$ cat src/rtl/game_flow_ctrl.sv
// ---------------------------------------------------------------------------
// game_flow_ctrl -- round sequencer for the bubble game.
//
// Tracks one round through IDLE -> PLAY -> WIN/LOSE, keeps the round score,
// optionally runs a countdown timer, and builds the status row of cell image
// indices shown along the top of the display.
//
// Optional feature: define GAME_TIMER_EN to build the countdown timer (tick
// divider, timer register, timeout loss, timer digits on the status row).
// Without it the round ends only by score or by a bubble reaching the player,
// tick is tied low and the timer cells stay dark.
//
// Ports
//   clk        in   single clock, all state on the rising edge
//   rst        in   asynchronous active-low reset
//   en         in   start/restart request (level, acted on at its rising edge)
//   pop_cnt    in   bubbles popped this round
//   reach      in   a bubble reached the player row (loss)
//   score_row  out  status row, cell 0 in the MSBs
//   state      out  0 IDLE, 1 PLAY, 2 WIN, 3 LOSE (also the FSM debug view)
//   playing    out  high in PLAY
//   finish     out  high in WIN or LOSE
//   tick       out  one-cycle pulse per timer tick while playing
//
// All outputs are registered; each is computed from the next-state values so
// that state, flags and status row always change on the same clock edge.
// There is no valid/ready handshake: outputs are level signals valid every
// cycle after the edge that produced them.
// ---------------------------------------------------------------------------
module game_flow_ctrl #(
   parameter int NUM_COLS     = 8,
   parameter int CELL_W       = 5,
   parameter int CNT_W        = 7,
   parameter int SCORE_TARGET = 40,
   parameter int TIME_LIMIT   = 60,
   parameter int TICK_DIV     = 100000000
) (
   input  logic                         clk,
   input  logic                         rst,
   input  logic                         en,
   input  logic [CNT_W-1:0]             pop_cnt,
   input  logic                         reach,
   output logic [NUM_COLS*CELL_W-1:0]   score_row,
   output logic [1:0]                   state,
   output logic                         playing,
   output logic                         finish,
   output logic                         tick
);

   typedef enum logic [1:0] {
      ST_IDLE = 2'd0,
      ST_PLAY = 2'd1,
      ST_WIN  = 2'd2,
      ST_LOSE = 2'd3
   } state_e;

   localparam int                ROW_W     = NUM_COLS * CELL_W;
   localparam logic [CELL_W-1:0] CELL_DARK = CELL_W'(31);
   localparam logic [CELL_W-1:0] CELL_WIN  = CELL_W'(16);  // bubble colour 1
   localparam logic [CELL_W-1:0] CELL_LOSE = CELL_W'(10);  // player colour 1
   localparam logic [31:0]       TARGET_U  = 32'(SCORE_TARGET);

   state_e               state_q, state_d;
   logic                 en_q, en_vld_q, en_rise;
   logic [31:0]          pop_ext;
   logic [9:0]           score_sat, score_q, score_d;
   logic                 win_cond, timeout, enter_play, tick_d;
   logic [CELL_W-1:0]    tmr_tens, tmr_ones;
   logic [ROW_W-1:0]     score_row_q, score_row_d;
   logic                 playing_q, finish_q, tick_q;

   // en_vld_q stays low for the first edge after reset so that an en held
   // high across reset release is seen as a level, not as a new request.
   assign en_rise   = en & ~en_q & en_vld_q;
   assign pop_ext   = 32'(pop_cnt);
   assign score_sat = (pop_ext > 32'd999) ? 10'd999 : pop_ext[9:0];
   assign win_cond  = (pop_ext >= TARGET_U);

   // ---------------------------------------------------------------- FSM ---
   always_comb begin
      state_d = state_q;
      case (state_q)
         ST_IDLE, ST_WIN, ST_LOSE: begin
            if (en_rise) state_d = ST_PLAY;
         end
         ST_PLAY: begin
            // win is checked first so a simultaneous loss cannot override it
            if (win_cond)              state_d = ST_WIN;
            else if (reach || timeout) state_d = ST_LOSE;
         end
         default: state_d = ST_IDLE;
      endcase
   end

   assign enter_play = (state_q != ST_PLAY) && (state_d == ST_PLAY);

   // Score follows pop_cnt while playing (including the cycle that ends the
   // round) and then holds until the next round starts.
   always_comb begin
      score_d = score_q;
      if (enter_play)               score_d = 10'd0;
      else if (state_q == ST_PLAY)  score_d = score_sat;
   end

   // -------------------------------------------------------------- timer ---
`ifdef GAME_TIMER_EN
   localparam int                DIV_W    = (TICK_DIV > 2) ? $clog2(TICK_DIV) : 1;
   localparam logic [DIV_W-1:0]  DIV_LAST = DIV_W'(TICK_DIV - 1);

   logic [DIV_W-1:0] cnt_q, cnt_d;
   logic [6:0]       timer_q, timer_d;
   logic             tick_wrap;

   always_comb begin
      tick_wrap = (state_q == ST_PLAY) && (cnt_q == DIV_LAST);
      cnt_d     = cnt_q;
      timer_d   = timer_q;
      if (enter_play) begin
         cnt_d   = '0;
         timer_d = 7'(TIME_LIMIT);
      end else if (state_q == ST_PLAY) begin
         cnt_d = tick_wrap ? '0 : cnt_q + DIV_W'(1);
         if (tick_wrap && (timer_q != 7'd0)) timer_d = timer_q - 7'd1;
      end
      timeout  = (timer_q == 7'd0);
      tick_d   = tick_wrap;
      tmr_tens = CELL_W'(timer_d / 7'd10);
      tmr_ones = CELL_W'(timer_d % 7'd10);
   end

   always_ff @(posedge clk or negedge rst) begin
      if (!rst) begin
         cnt_q   <= '0;
         timer_q <= 7'(TIME_LIMIT);
      end else begin
         cnt_q   <= cnt_d;
         timer_q <= timer_d;
      end
   end
`else
   assign timeout  = 1'b0;
   assign tick_d   = 1'b0;
   assign tmr_tens = CELL_DARK;
   assign tmr_ones = CELL_DARK;
`endif

   // --------------------------------------------------------- status row ---
   always_comb begin
      score_row_d = {NUM_COLS{CELL_DARK}};
      if (state_d != ST_IDLE) begin
         score_row_d[ROW_W-1          -: CELL_W] = CELL_W'(score_d / 10'd100);
         score_row_d[ROW_W-1-CELL_W   -: CELL_W] = CELL_W'((score_d / 10'd10) % 10'd10);
         score_row_d[ROW_W-1-2*CELL_W -: CELL_W] = CELL_W'(score_d % 10'd10);
         if (state_d == ST_WIN)
            score_row_d[ROW_W-1-3*CELL_W -: CELL_W] = CELL_WIN;
         else if (state_d == ST_LOSE)
            score_row_d[ROW_W-1-3*CELL_W -: CELL_W] = CELL_LOSE;
         score_row_d[2*CELL_W-1 -: CELL_W] = tmr_tens;
         score_row_d[CELL_W-1   -: CELL_W] = tmr_ones;
      end
   end

   // ---------------------------------------------------------- registers ---
   always_ff @(posedge clk or negedge rst) begin
      if (!rst) begin
         state_q     <= ST_IDLE;
         en_q        <= 1'b0;
         en_vld_q    <= 1'b0;
         score_q     <= 10'd0;
         score_row_q <= {NUM_COLS{CELL_DARK}};
         playing_q   <= 1'b0;
         finish_q    <= 1'b0;
         tick_q      <= 1'b0;
      end else begin
         state_q     <= state_d;
         en_q        <= en;
         en_vld_q    <= 1'b1;
         score_q     <= score_d;
         score_row_q <= score_row_d;
         playing_q   <= (state_d == ST_PLAY);
         finish_q    <= (state_d == ST_WIN) || (state_d == ST_LOSE);
         tick_q      <= tick_d;
      end
   end

   assign score_row = score_row_q;
   assign state     = state_q;
   assign playing   = playing_q;
   assign finish    = finish_q;
   assign tick      = tick_q;

endmodule

$ cat config.mk
export PLATFORM = ihp-sg13g2
export DESIGN_NAME = game_flow_ctrl
export DESIGN_NICKNAME = d
export VERILOG_FILES = /design/src/rtl/game_flow_ctrl.sv
export SDC_FILE = /design/constraint.sdc
export NUM_CORES = 1
export LEC_CHECK = 0
export ABC_AREA = 1
export BUFFER_PORTS_ARGS = -buffer_cell sg13g2_buf_2
export CORE_MARGIN = 25
export CORE_UTILIZATION = 30
export DETAILED_ROUTE_END_ITERATION = 10
export HOLD_SLACK_MARGIN = 0.03
export MAX_ROUTING_LAYER = Metal4
export PLACE_DENSITY_LB_ADDON = 0.08
export SLEW_MARGIN = 15
export SYNTH_ARGS = -nofsm -noshare
export SYNTH_HDL_FRONTEND = slang
export SYNTH_SLANG_ARGS = --single-unit
$ cat constraint.sdc
create_clock -name clk -period 3.32 [get_ports clk]
set_clock_uncertainty 0.2 [all_clocks]
set_input_delay 0.664 -clock clk [delete_from_list [all_inputs] [get_ports clk]]
set_output_delay 0.664 -clock clk [all_outputs]
set_load 0.1 [all_outputs]
Word level (Yosys, flattened, before mapping):

Cells that the tools add are included.

* register bits after elaboration: 36
* word-level logic and storage cells: 38
* bits of input ports: 11
* output and inout port bits: 45

* equal/unequal tests: 7
* multiplexer cells: 10
* bitwise operators: 3
* reductions and logical operators: 5
* divide/modulo/power cells: 4
* magnitude comparators: 2

Operator list (number)
* $mux 10: 3
* $mod 10x4->10 const B: 2
* $mux 20: 1
* $div 10x4->10 const B: 1
* $div 10x7->10 const B: 1
* $gt 7x10->1 const B: 1
* $mux 5: 2
* $eq 2x2->1 const B: 4
* $ge 7x6->1 const B: 1
* $mux 2: 3
* $eq 2x1->1 const B: 2
* $pmux 2 s2: 1
* $reduce_or 3->1: 1
* $and 1x1->1: 2
* $logic_not 2->1: 1
* $ne 2x1->1 const B: 1
* $reduce_bool 2->1: 1
* $logic_and 1x1->1: 1
* $logic_or 1x1->1: 1
* $not 1->1: 1

Logic depth before layout (Yosys ltp):

Gate-level depths: netlist of the first run.

* depth after elaboration: 11
* depth in mapped cells: 37
* mapped depth without buffers: 36

Worst setup path before layout of the first run:

Ideal clock, no wire load.

* path kind: input to register
* start: input en
* end: register score_row_q[26], in the netlist score_row[26]
* path buffers: 1
* required time: 3.000 ns
* library setup time: 0.120 ns
* arrival time: 2.846 ns
* stages on the path: 31
* setup slack: 0.153 ns
* path through: nand3_1 > nand2_1 > nand2b_1 > nor2_1 > nand3_1 > buf_2 > o21ai_1 > nand2_1 > nand3_1 > nand2_2 > nand2_2 > nand3_1 > nand2_2 > nand2_2 > nand2_2 > nand3_1 > nand2_2 > nand3_1 > nand2_2 > nand3_1 > nand2_2 > nand2_2 > nand2_2 > nand3_1 > nand3_1 > nand3_1 > nand2_1 > nand2_2 > nand2_2 > nand2_1 > nor2_1

* cells in the longest elaborated chain, start to end: 9
* elaborated cells between the ends (all ways): 10
* those cells by class: 1 x div; 1 x eq/ne; 4 x mux; 2 x bitwise; 2 x reduce/logical

RTL lines
* from (decl): line 40 `input logic en,`
* $and 1x1->1 (*) (2 in a row): line 74 `assign en_rise = en & ~en_q & en_vld_q;`
* $mux 2 (*): line 84 `if (en_rise) state_d = ST_PLAY;`
* $pmux 2 s2 (*): line 82 `case (state_q)`
* $eq 2x1->1: line 95 `assign enter_play = (state_q != ST_PLAY) && (state_d == ST_PLAY);`
* $logic_and 1x1->1: line 95
* $mux 10: line 101 `if (enter_play) score_d = 10'd0;`
* $mod 10x4->10: line 153 `score_row_d[ROW_W-1-2*CELL_W -: CELL_W] = CELL_W'(score_d % 10'd10);`
* $mux 20 (*): line 150 `if (state_d != ST_IDLE) begin`
* to (signal assigned): line 170 `score_row_q <= {NUM_COLS{CELL_DARK}};`
* to (signal assigned): line 179 `score_row_q <= score_row_d;`
* to (decl): line 69 `logic [ROW_W-1:0] score_row_q, score_row_d;`

Every way passes the cells marked *; elsewhere a longest branch is shown, timed or not.

Worst setup path in the final report of the first run:

* start: input pop_cnt[5]
* end: register score_row_q[26], in the netlist score_row[26]

* cells in the longest elaborated chain, start to end: 8
* elaborated cells between the ends (all ways): 12
* those cells by class: 1 x div; 2 x order compare; 1 x eq/ne; 6 x mux; 2 x reduce/logical

RTL lines
* from (decl): line 41 `input logic [CNT_W-1:0] pop_cnt,`
* $ge 7x6->1: line 77 `assign win_cond = (pop_ext >= TARGET_U);`
* $mux 2: line 88 `if (win_cond) state_d = ST_WIN;`
* $pmux 2 s2: line 82
* $eq 2x1->1: line 95
* $logic_and 1x1->1: line 95
* $mux 10 (*): line 101
* via score_d[6]: line 66 `logic [9:0] score_sat, score_q, score_d;`
* $mod 10x4->10 (*): line 153
* $mux 20 (*): line 150

Mark *: on every way through the listed nets, which the timed path passes. The rest lies on a longest branch.

==> results of run 1 <==
## worst min-delay path, stage by stage (launching register included)
cell and delay [ps]:
dfrbpq_1 170, nand2_1 40, a22oi_1 70
## where the power goes
part | total [mW] | internal (mW) | switching (mW)
clock | 0.190 | 0.0998 | 0.0896
combinational | 1.52 | 0.486 | 1.04
sequential | 0.729 | 0.706 | 0.0238
total | 2.44 | 1.29 | 1.15
## area by class of cell
cell class	instances	area [um^2]	share of cell area (%)
Inverter	52	287	6.14
Multi-Input combinational cell	177	1680	36.1
Tie cell	22	160	3.42
Sequential cell	31	1520	32.5
Clock inverter	1	5.44	0.117
Clock buffer	9	131	2.80
Timing Repair Buffer	107	884	18.9
## path summary, 6_finish.rpt
path,start,to,slack (ps),depth (start not counted)
max in group asynchronous,rst,score_row[37],1920,3
worst min-delay path,score_q[0],score_q[0],120,2
worst max-delay path,pop_cnt[5],score_row[26],100,34
worst max register to register,finish,score_row[26],230,33
min in group asynchronous,rst,score_q[7],440,1
worst min register to register,score_q[0],score_q[0],120,2
## registers in the layout (all words and copies together) (netlist names)
signal and count:
score_row 16, score_q 10, en_q 1, en_vld_q 1, finish 1, playing 1
state 1
## kinds of logic (layout without fill, tap and decap cells)
group | after synthesis | in the layout | synth area share [%]
compound gates | 27 | 27 | 7.05
mux | 2 | 2 | 0.986
simple gates | 140 | 140 | 33.8
flops | 31 | 31 | 41.3
buf+inv | 80 | 169 | 13.4
xor+xnor | 8 | 8 | 3.15
other cells | 2 | 22 | 0.394
## placed cells by master (no fill, tap or decap), types with 3 or more instances in the layout
master	instances
buf_2	38
a21o_1	3
nand2b_1	6
nor3_1	3
nand2_2	28
buf_4	9
o21ai_1	13
nor2b_2	4
buf_1	68
nand3_1	22
a21oi_1	8
xnor2_1	7
nor2_1	18
nor2_2	3
tiehi	21
nand3b_1	3
dfrbpq_1	31
inv_1	51
nand2_1	42
nand4_1	5
## per-stage QoR
step	setup slack (ps)	hold WS, ps	TNS [ps]	instances
after global routing	-208	140	-853	399
after CTS	102	126	0	393
after floorplan	153	91.7	0	310
after detailed placement	-122	114	-417	383
after global placement	-97.5	114	-356	383
final	102	122	0	399
## layer usage
metal	vias to the layer above	track usage, %
Metal4	0	0
Metal1	1098	-
Metal2	791	10.1
Metal5	-	-
Metal3	11	6.70
## repair_timing
item	CTS	global route
gates resized for setup	0	11
hold buffers	0	0
setup buffers	0	16
endpoints found under the setup margin	0	7
==> results.ini, run 1 <==
[synthesis]
syn_area_per_cell_um2=12.7
ys.flop_type=dfrbpq_1
syn-instance-count=290
synth_seq_cells=31
ys_seq_area_share_pct=41.3
synth.most_common_cell=inv_1
synth_cell_types=28
synth_top_area_cell=dfrbpq_1
syn_area_um2=3680
synth_area_leaders=dfrbpq_1 41%, nand2_1 8.9%, inv_1 7.4%, nand2_2 7.4%, nand3_1 5.4%
synth-warning-count=1
synth_common_cells=50 x inv_1, 45 x nand2_1, 31 x dfrbpq_1, 27 x buf_1, 25 x nand2_2
synth_top_area_share_pct=41.3

[layout]
drive_gt1_share_pct=21.8
final_util_pct=40.1
nets=411
area_growth_pct=26.8
n_antenna_cell=0
stdcell_area_um2=4670
fill_cells=803

[power]
p_per_area_nw_per_um2=523
power_leakage_nw=446
vdd_ir_drop_max_v=0.0108
power.total_mw=2.44

[drt]
drc=0
drt_wl_total_um=7600
wl_metal3_um=3590
drt_iter0_drc=82
wl_metal2_um=3960
firstDrtPassIters=4
vias_per_cell=4.76
num_vias=1900
routedWlPerCell_um=19.1
top_layer=Metal4
wl_metal4_um=49
drt.antenna.violating_nets=0

[clock_tree]
cts.path.max_buffers=2
cts_made_buffers=9
cts_tree=done
clkLatencyLatePin_ps=220
path_clk_slew_ps=40
cts_root_buf=buf_4
cts.htree.levels=3
clock-sinks=31

[die]
dieWidth_um=161
core_area_um2=11600
io_pins=56
initial_core_util_pct=31.6
die_area_um2=25800
fp-row-count=28
tap_cells=0
fp.dieH_um=161

[placed_design]
portBuffers=34
detailed_place.area_um2=4420
place.detailed.hpwl_um=6270
place.gp.congestion=0.614

[worst_setup_path]
cp_top_family=simple AND/OR/NAND/NOR gates
path_buf_inv=6
crit_slowest_cell=nand4_1
cpPeakStageDelay_ps=150
worstPathMaxFanout=4
critPathRequiredTime_ps=3230
endpoint_kind=register
cp.arrival_ps=3130
cp-start-kind=input pin
worstSetupPathType=in2reg
cp_common_cell=nand2_2

[global_routing]
grtUsageTotal_pct=5.70
antenna_found_initial=0
grt_max_degree=9
grt_pass1_vias=1964
grt_pass1_wl_um=12000
grt_overflow=0

[timing]
min_period_ps=3220
hold_violations=0
relSlewSlack_pct=87.9
worstMarginPinSlew_ps=303
rsz0062_at_grt=true
period_share_pct=96.9
drv_slew=0
drv_fanout=0
setup-violations-final=0
fmax_mhz=311

[job]
drv_cap=0

[hold_path]
min_path_type=reg2reg

[outcome]
run_status=finished, final reports clean

Note: power is estimated with default switching activity, not from simulation.
==> inputs of run 2 (changes only) <==
--- a/config.mk
+++ b/config.mk
@@ -13,7 +13,9 @@
 export HOLD_SLACK_MARGIN = 0.03
 export MAX_ROUTING_LAYER = Metal4
 export PLACE_DENSITY_LB_ADDON = 0.08
+export REMOVE_ABC_BUFFERS = 1
 export SLEW_MARGIN = 15
 export SYNTH_ARGS = -nofsm -noshare
 export SYNTH_HDL_FRONTEND = slang
 export SYNTH_SLANG_ARGS = --single-unit
+export TNS_END_PERCENT = 10
==> results.ini, run 2 (same netlist as run 1, synthesis figures left out) <==
[timing]
period_share_pct=96.2  ; -0.76 points
fmax_mhz=313  ; +0.79%
setup-violations-final=0  ; unchanged
relSlewSlack_pct=89.7  ; +1.8 points
min_period_ps=3190  ; -25.3 ps
rsz0062_at_grt=true
hold_violations=0  ; unchanged
drv_fanout=0  ; unchanged
worstMarginPinSlew_ps=259  ; -44.2 ps
drv_slew=0  ; unchanged

[power]
p_switching_mw=1.18  ; +2.3%
p_per_area_nw_per_um2=527  ; +0.83%
clkPwrFrac_pct=7.9  ; about the same
combPwrFrac_pct=62.6  ; +0.2 points
p_int_mw=1.30  ; +0.46%
power.total_mw=2.47  ; +1.3%
power_leakage_nw=448  ; +0.42%
seq_power_share_pct=29.5  ; -0.4 points
switching_share_pct=47.6  ; +0.46 points
vdd_ir_drop_max_v=0.00514  ; -52%

[die]
core_area_um2=11600  ; unchanged
io_pins=56  ; unchanged
die_area_um2=25800  ; unchanged
fp-row-count=28  ; unchanged
fp.dieH_um=161  ; unchanged
dieWidth_um=161  ; unchanged
initial_core_util_pct=31.6  ; unchanged
tap_cells=0  ; unchanged

[drt]
drt_wl_total_um=7600  ; about the same
vias_per_cell=4.84  ; +1.7%
wl_metal3_um=3780  ; +5.4%
drt_iter0_drc=85  ; +3.7%
wl_metal2_um=3800  ; -4.1%
drt.antenna.violating_nets=0  ; unchanged
wl_metal4_um=13  ; -73%
drc=0  ; unchanged
firstDrtPassIters=4  ; unchanged
routedWlPerCell_um=18.9  ; -0.56%
num_vias=1942  ; +2.2%

[layout]
n_antenna_cell=0  ; unchanged
area_growth_pct=27.5
largest_reg_flops=16  ; unchanged
nets=413  ; +0.49%
fill_cells=792  ; -1.4%
stdcell_area_um2=4690  ; +0.51%
mostFrequentLayoutCells=73 x buf_1, 51 x inv_1, 37 x nand2_1, 35 x buf_2, 33 x nand2_2
drive_gt1_share_pct=21.9  ; +0.14 points
mostFrequentLayoutCell=buf_1

[global_routing]
grt_pass1_vias=2037  ; +3.7%
antenna_found_initial=0  ; unchanged
grt_max_degree=9  ; unchanged
grt_pass1_wl_um=12100  ; +1.2%
grt_overflow=0  ; unchanged
grtUsageTotal_pct=5.73  ; +0.037 points

[worst_setup_path]
worstPathMaxFanout=4  ; unchanged
cp_common_cell=nand2_2
cp.arrival_ps=3110  ; -20 ps
critPathRequiredTime_ps=3230  ; about the same
cpPeakStageDelay_ps=170  ; +20 ps
crit_slowest_cell=nand3_1
cp-start-kind=input pin
endpoint_kind=register
worstSetupPathType=in2reg

[hold_path]
min_path_type=reg2reg

[clock_tree]
cts_root_buf=buf_4
clkLatencyLatePin_ps=230  ; about the same
clock-sinks=31  ; unchanged
cts_made_buffers=9  ; unchanged
cts_tree=done
cts-hold-fix-buffers=0  ; unchanged
cts.htree.levels=3  ; unchanged
path_clk_slew_ps=40  ; about the same
cts.path.max_buffers=2  ; unchanged

[placed_design]
place.gp.congestion=0.637  ; +3.8%
detailed_place.area_um2=4430  ; about the same
portBuffers=34  ; unchanged
place.detailed.hpwl_um=6250  ; -0.35%

[job]
drv_cap=0  ; unchanged

[outcome]
run_status=finished, final reports clean

[run 2: area by class of cell]
cell class | count | area (um^2) | area share, %
inverter | 52 | 287 | 6.11
multi-input combinational | 177 | 1700 | 36.2
tie | 22 | 160 | 3.40
timing repair buffer | 109 | 893 | 19.0
clock inverter | 1 | 5.44 | 0.116
sequential | 31 | 1520 | 32.4
clock buffer | 9 | 131 | 2.78
[run 2: worst max-delay path: cells and delay by family]
family                 cells  cell delay, ps
AO/OA/AOI/OAI              1             130
buffers and inverters      5             360
AND/OR/NAND/NOR           24            1950
[run 2: per-stage QoR]
stage | hold WS (ps) | TNS [ps] | instances | utilization (%) | setup slack (ps)
final | 126 | 0 | 401 | 40.3 | 127
after global routing | 161 | -860 | 401 | 40.3 | -192
after CTS | 131 | 0 | 394 | 39.2 | 145
after detailed placement | 122 | -268 | 384 | 38.0 | -87.8
after global placement | 109 | -320 | 384 | 38.0 | -81.9
after floorplan | 91.7 | -1070 | 282 | - | -201
[run 2: per-layer routing]
layer | global-route usage, % | vias to the layer above | part of all wire (%)
Metal1 | - | 1098 | -
Metal2 | 9.44 | 838 | 50
Metal3 | 7.30 | 6 | 50
Metal4 | 0 | 0 | 0.17
Metal5 | - | - | 0
[run 2: path summary, 6_finish.rpt]
kind / from / end / slack, ps / depth (start not counted)
worst max-delay path: pop_cnt[3] / score_row[28] / 130 / 30
worst min-delay path: score_q[0] / score_q[0] / 130 / 2
worst max register to register: finish / score_row[28] / 280 / 29
worst min register to register: score_q[0] / score_q[0] / 130 / 2
max in group asynchronous: rst / score_row[32] / 1930 / 3
min in group asynchronous: rst / score_q[8] / 420 / 1
[run 2: power by group through the flow]
stage	registers [mW]	logic [mW]	clock network (mW)
6_report	0.730	1.55	0.195
5_1_grt	0.739	1.71	0.219
4_1_cts	0.731	1.49	0.202
3_5_place_dp	0.736	1.48	0
3_3_place_gp	0.736	1.48	0
2_1_floorplan	0.807	1.00	0
[run 2: timing repair]
item,in CTS,in global routing
gates resized for setup,0,14
setup buffers,0,8
endpoints found under the setup margin,0,7
==> inputs of run 3 (changes only) <==
--- a/config.mk
+++ b/config.mk
@@ -13,6 +13,7 @@
 export HOLD_SLACK_MARGIN = 0.03
 export MAX_ROUTING_LAYER = Metal4
 export PLACE_DENSITY_LB_ADDON = 0.08
+export RECOVER_POWER = 25
 export REMOVE_ABC_BUFFERS = 1
 export SLEW_MARGIN = 15
 export SYNTH_ARGS = -nofsm -noshare
==> results.ini, run 3 (same netlist as run 1, synthesis figures left out) <==
[worst_setup_path]
worstSetupPathType=in2reg
cp-start-kind=input pin
cpPeakStageDelay_ps=170  ; about the same
cp_common_cell=nand2_2
endpoint_kind=register
worstPathMaxFanout=4  ; unchanged
cp.arrival_ps=3110  ; about the same
crit_slowest_cell=nand3_1
critPathRequiredTime_ps=3230  ; about the same

[job]
drv_cap=0  ; unchanged

[drt]
drt_iter0_drc=85  ; unchanged
drt.antenna.violating_nets=0  ; unchanged
drc=0  ; unchanged
firstDrtPassIters=4  ; unchanged
routedWlPerCell_um=18.9  ; about the same
wl_metal4_um=13  ; unchanged
vias_per_cell=4.84  ; unchanged
wl_metal3_um=3780  ; about the same
num_vias=1942  ; unchanged
wl_metal2_um=3800  ; unchanged
drt_wl_total_um=7590  ; about the same

[layout]
largest_reg_flops=16  ; unchanged
nets=413  ; unchanged
fill_cells=793  ; +0.13%
mostFrequentLayoutCell=buf_1
stdcell_area_um2=4690  ; about the same
drive_gt1_share_pct=21.7  ; -0.25 points
mostFrequentLayoutCells=74 x buf_1, 51 x inv_1, 37 x nand2_1, 34 x buf_2, 33 x nand2_2
area_growth_pct=27.4  ; about the same
n_antenna_cell=0  ; unchanged

[timing]
period_share_pct=96.2  ; about the same
holdWs_ps=126  ; unchanged
worstMarginPinSlew_ps=259  ; unchanged
setup_ws_ps=127  ; +0.0460 ps
fmax_mhz=313  ; about the same
setup-violations-final=0  ; unchanged
hold_violations=0  ; unchanged
drv_fanout=0  ; unchanged
drv_slew=0  ; unchanged
min_period_ps=3190  ; -0.0460 ps
relSlewSlack_pct=89.7  ; unchanged
rsz0062_at_grt=true

[clock_tree]
cts_root_buf=buf_4
cts_tree=done
cts.htree.levels=3  ; unchanged
cts-hold-fix-buffers=0  ; unchanged
path_clk_slew_ps=40  ; about the same
clkLatencyLatePin_ps=230  ; about the same
clock-sinks=31  ; unchanged
cts_made_buffers=9  ; unchanged
cts.path.max_buffers=2  ; unchanged

[die]
initial_core_util_pct=31.6  ; unchanged
tap_cells=0  ; unchanged
fp.dieH_um=161  ; unchanged
dieWidth_um=161  ; unchanged
fp-row-count=28  ; unchanged
core_area_um2=11600  ; unchanged
die_area_um2=25800  ; unchanged
io_pins=56  ; unchanged

[power]
switching_share_pct=47.6  ; about the same
clkPwrFrac_pct=7.9  ; about the same
seq_power_share_pct=29.5  ; about the same
combPwrFrac_pct=62.6  ; about the same
power_leakage_nw=448  ; about the same
p_switching_mw=1.18  ; about the same
vdd_ir_drop_max_v=0.00514  ; unchanged
p_per_area_nw_per_um2=528  ; about the same
power.total_mw=2.47  ; about the same
p_int_mw=1.30  ; about the same

[global_routing]
grtUsageTotal_pct=5.73  ; unchanged
grt_overflow=0  ; unchanged
grt_max_degree=9  ; unchanged
gr-usage-metal4_pct=0  ; unchanged
use_metal2_pct=9.44  ; unchanged
grt_pass1_wl_um=12100  ; unchanged
grt_pass1_vias=2037  ; unchanged
metal3_usage_pct=7.30  ; unchanged
antenna_found_initial=0  ; unchanged
top_usage_layer=Metal2

[placed_design]
portBuffers=34  ; unchanged
detailed_place.area_um2=4430  ; unchanged
place.gp.congestion=0.637  ; unchanged
place.detailed.hpwl_um=6250  ; unchanged
place_ws_ps=-87.8  ; unchanged

[outcome]
run_status=finished, final reports clean

[hold_path]
min_path_type=reg2reg

## run 3: routing by layer
| layer | share of wire (%) | vias up |
|---|---|---|
| Metal1 | - | 1098 |
| Metal2 | 50 | 838 |
| Metal4 | 0.17 | 0 |
| Metal3 | 50 | 6 |
| Metal5 | 0 | - |
## run 3: metrics by stage
stage	std cells	TNS, ps	utilization, %
after detailed placement	384	-268	38.0
after global routing	401	-860	40.3
after global placement	384	-320	38.0
after floorplan	282	-1070	-
final	401	0	40.3
after CTS	394	0	39.2
## run 3: worst max-delay path, delay by kind of cell
kind	cells	cell delay, ps
compound gates	1	130
buf+inv	5	360
simple gates	24	1950
## run 3: what timing repair did
action,CTS,global route
endpoints found under the setup margin,0,7
endpoints found under the hold margin,0,0
resized for setup,0,14
setup buffers,0,8
## run 3: power groups by stage
stage                     registers (mW)  clock network, mW  logic [mW]
after floorplan                    0.807                  0        1.00
after global placement             0.736                  0        1.48
after detailed placement           0.736                  0        1.48
after CTS                          0.731              0.202        1.49
after global routing               0.739              0.219        1.71
final                              0.730              0.195        1.55
## run 3: worst paths after layout
check | startpoint | endpoint | slack [ps] | cells past startpoint
worst max register to register | finish | score_row[28] | 280 | 29
worst min-delay path | score_q[0] | score_q[0] | 130 | 2
worst min register to register | score_q[0] | score_q[0] | 130 | 2
worst max-delay path | pop_cnt[3] | score_row[28] | 130 | 30
max in group asynchronous | rst | score_row[32] | 1900 | 3
min in group asynchronous | rst | score_q[8] | 450 | 1
## run 3: final cells by class
cell class | count | area [um^2] | area share [%]
Clock buffer | 9 | 131 | 2.79
Clock inverter | 1 | 5.44 | 0.116
Inverter | 52 | 287 | 6.11
Multi-Input combinational cell | 177 | 1700 | 36.2
Sequential cell | 31 | 1520 | 32.4
Tie cell | 22 | 160 | 3.40
Timing Repair Buffer | 109 | 891 | 19.0
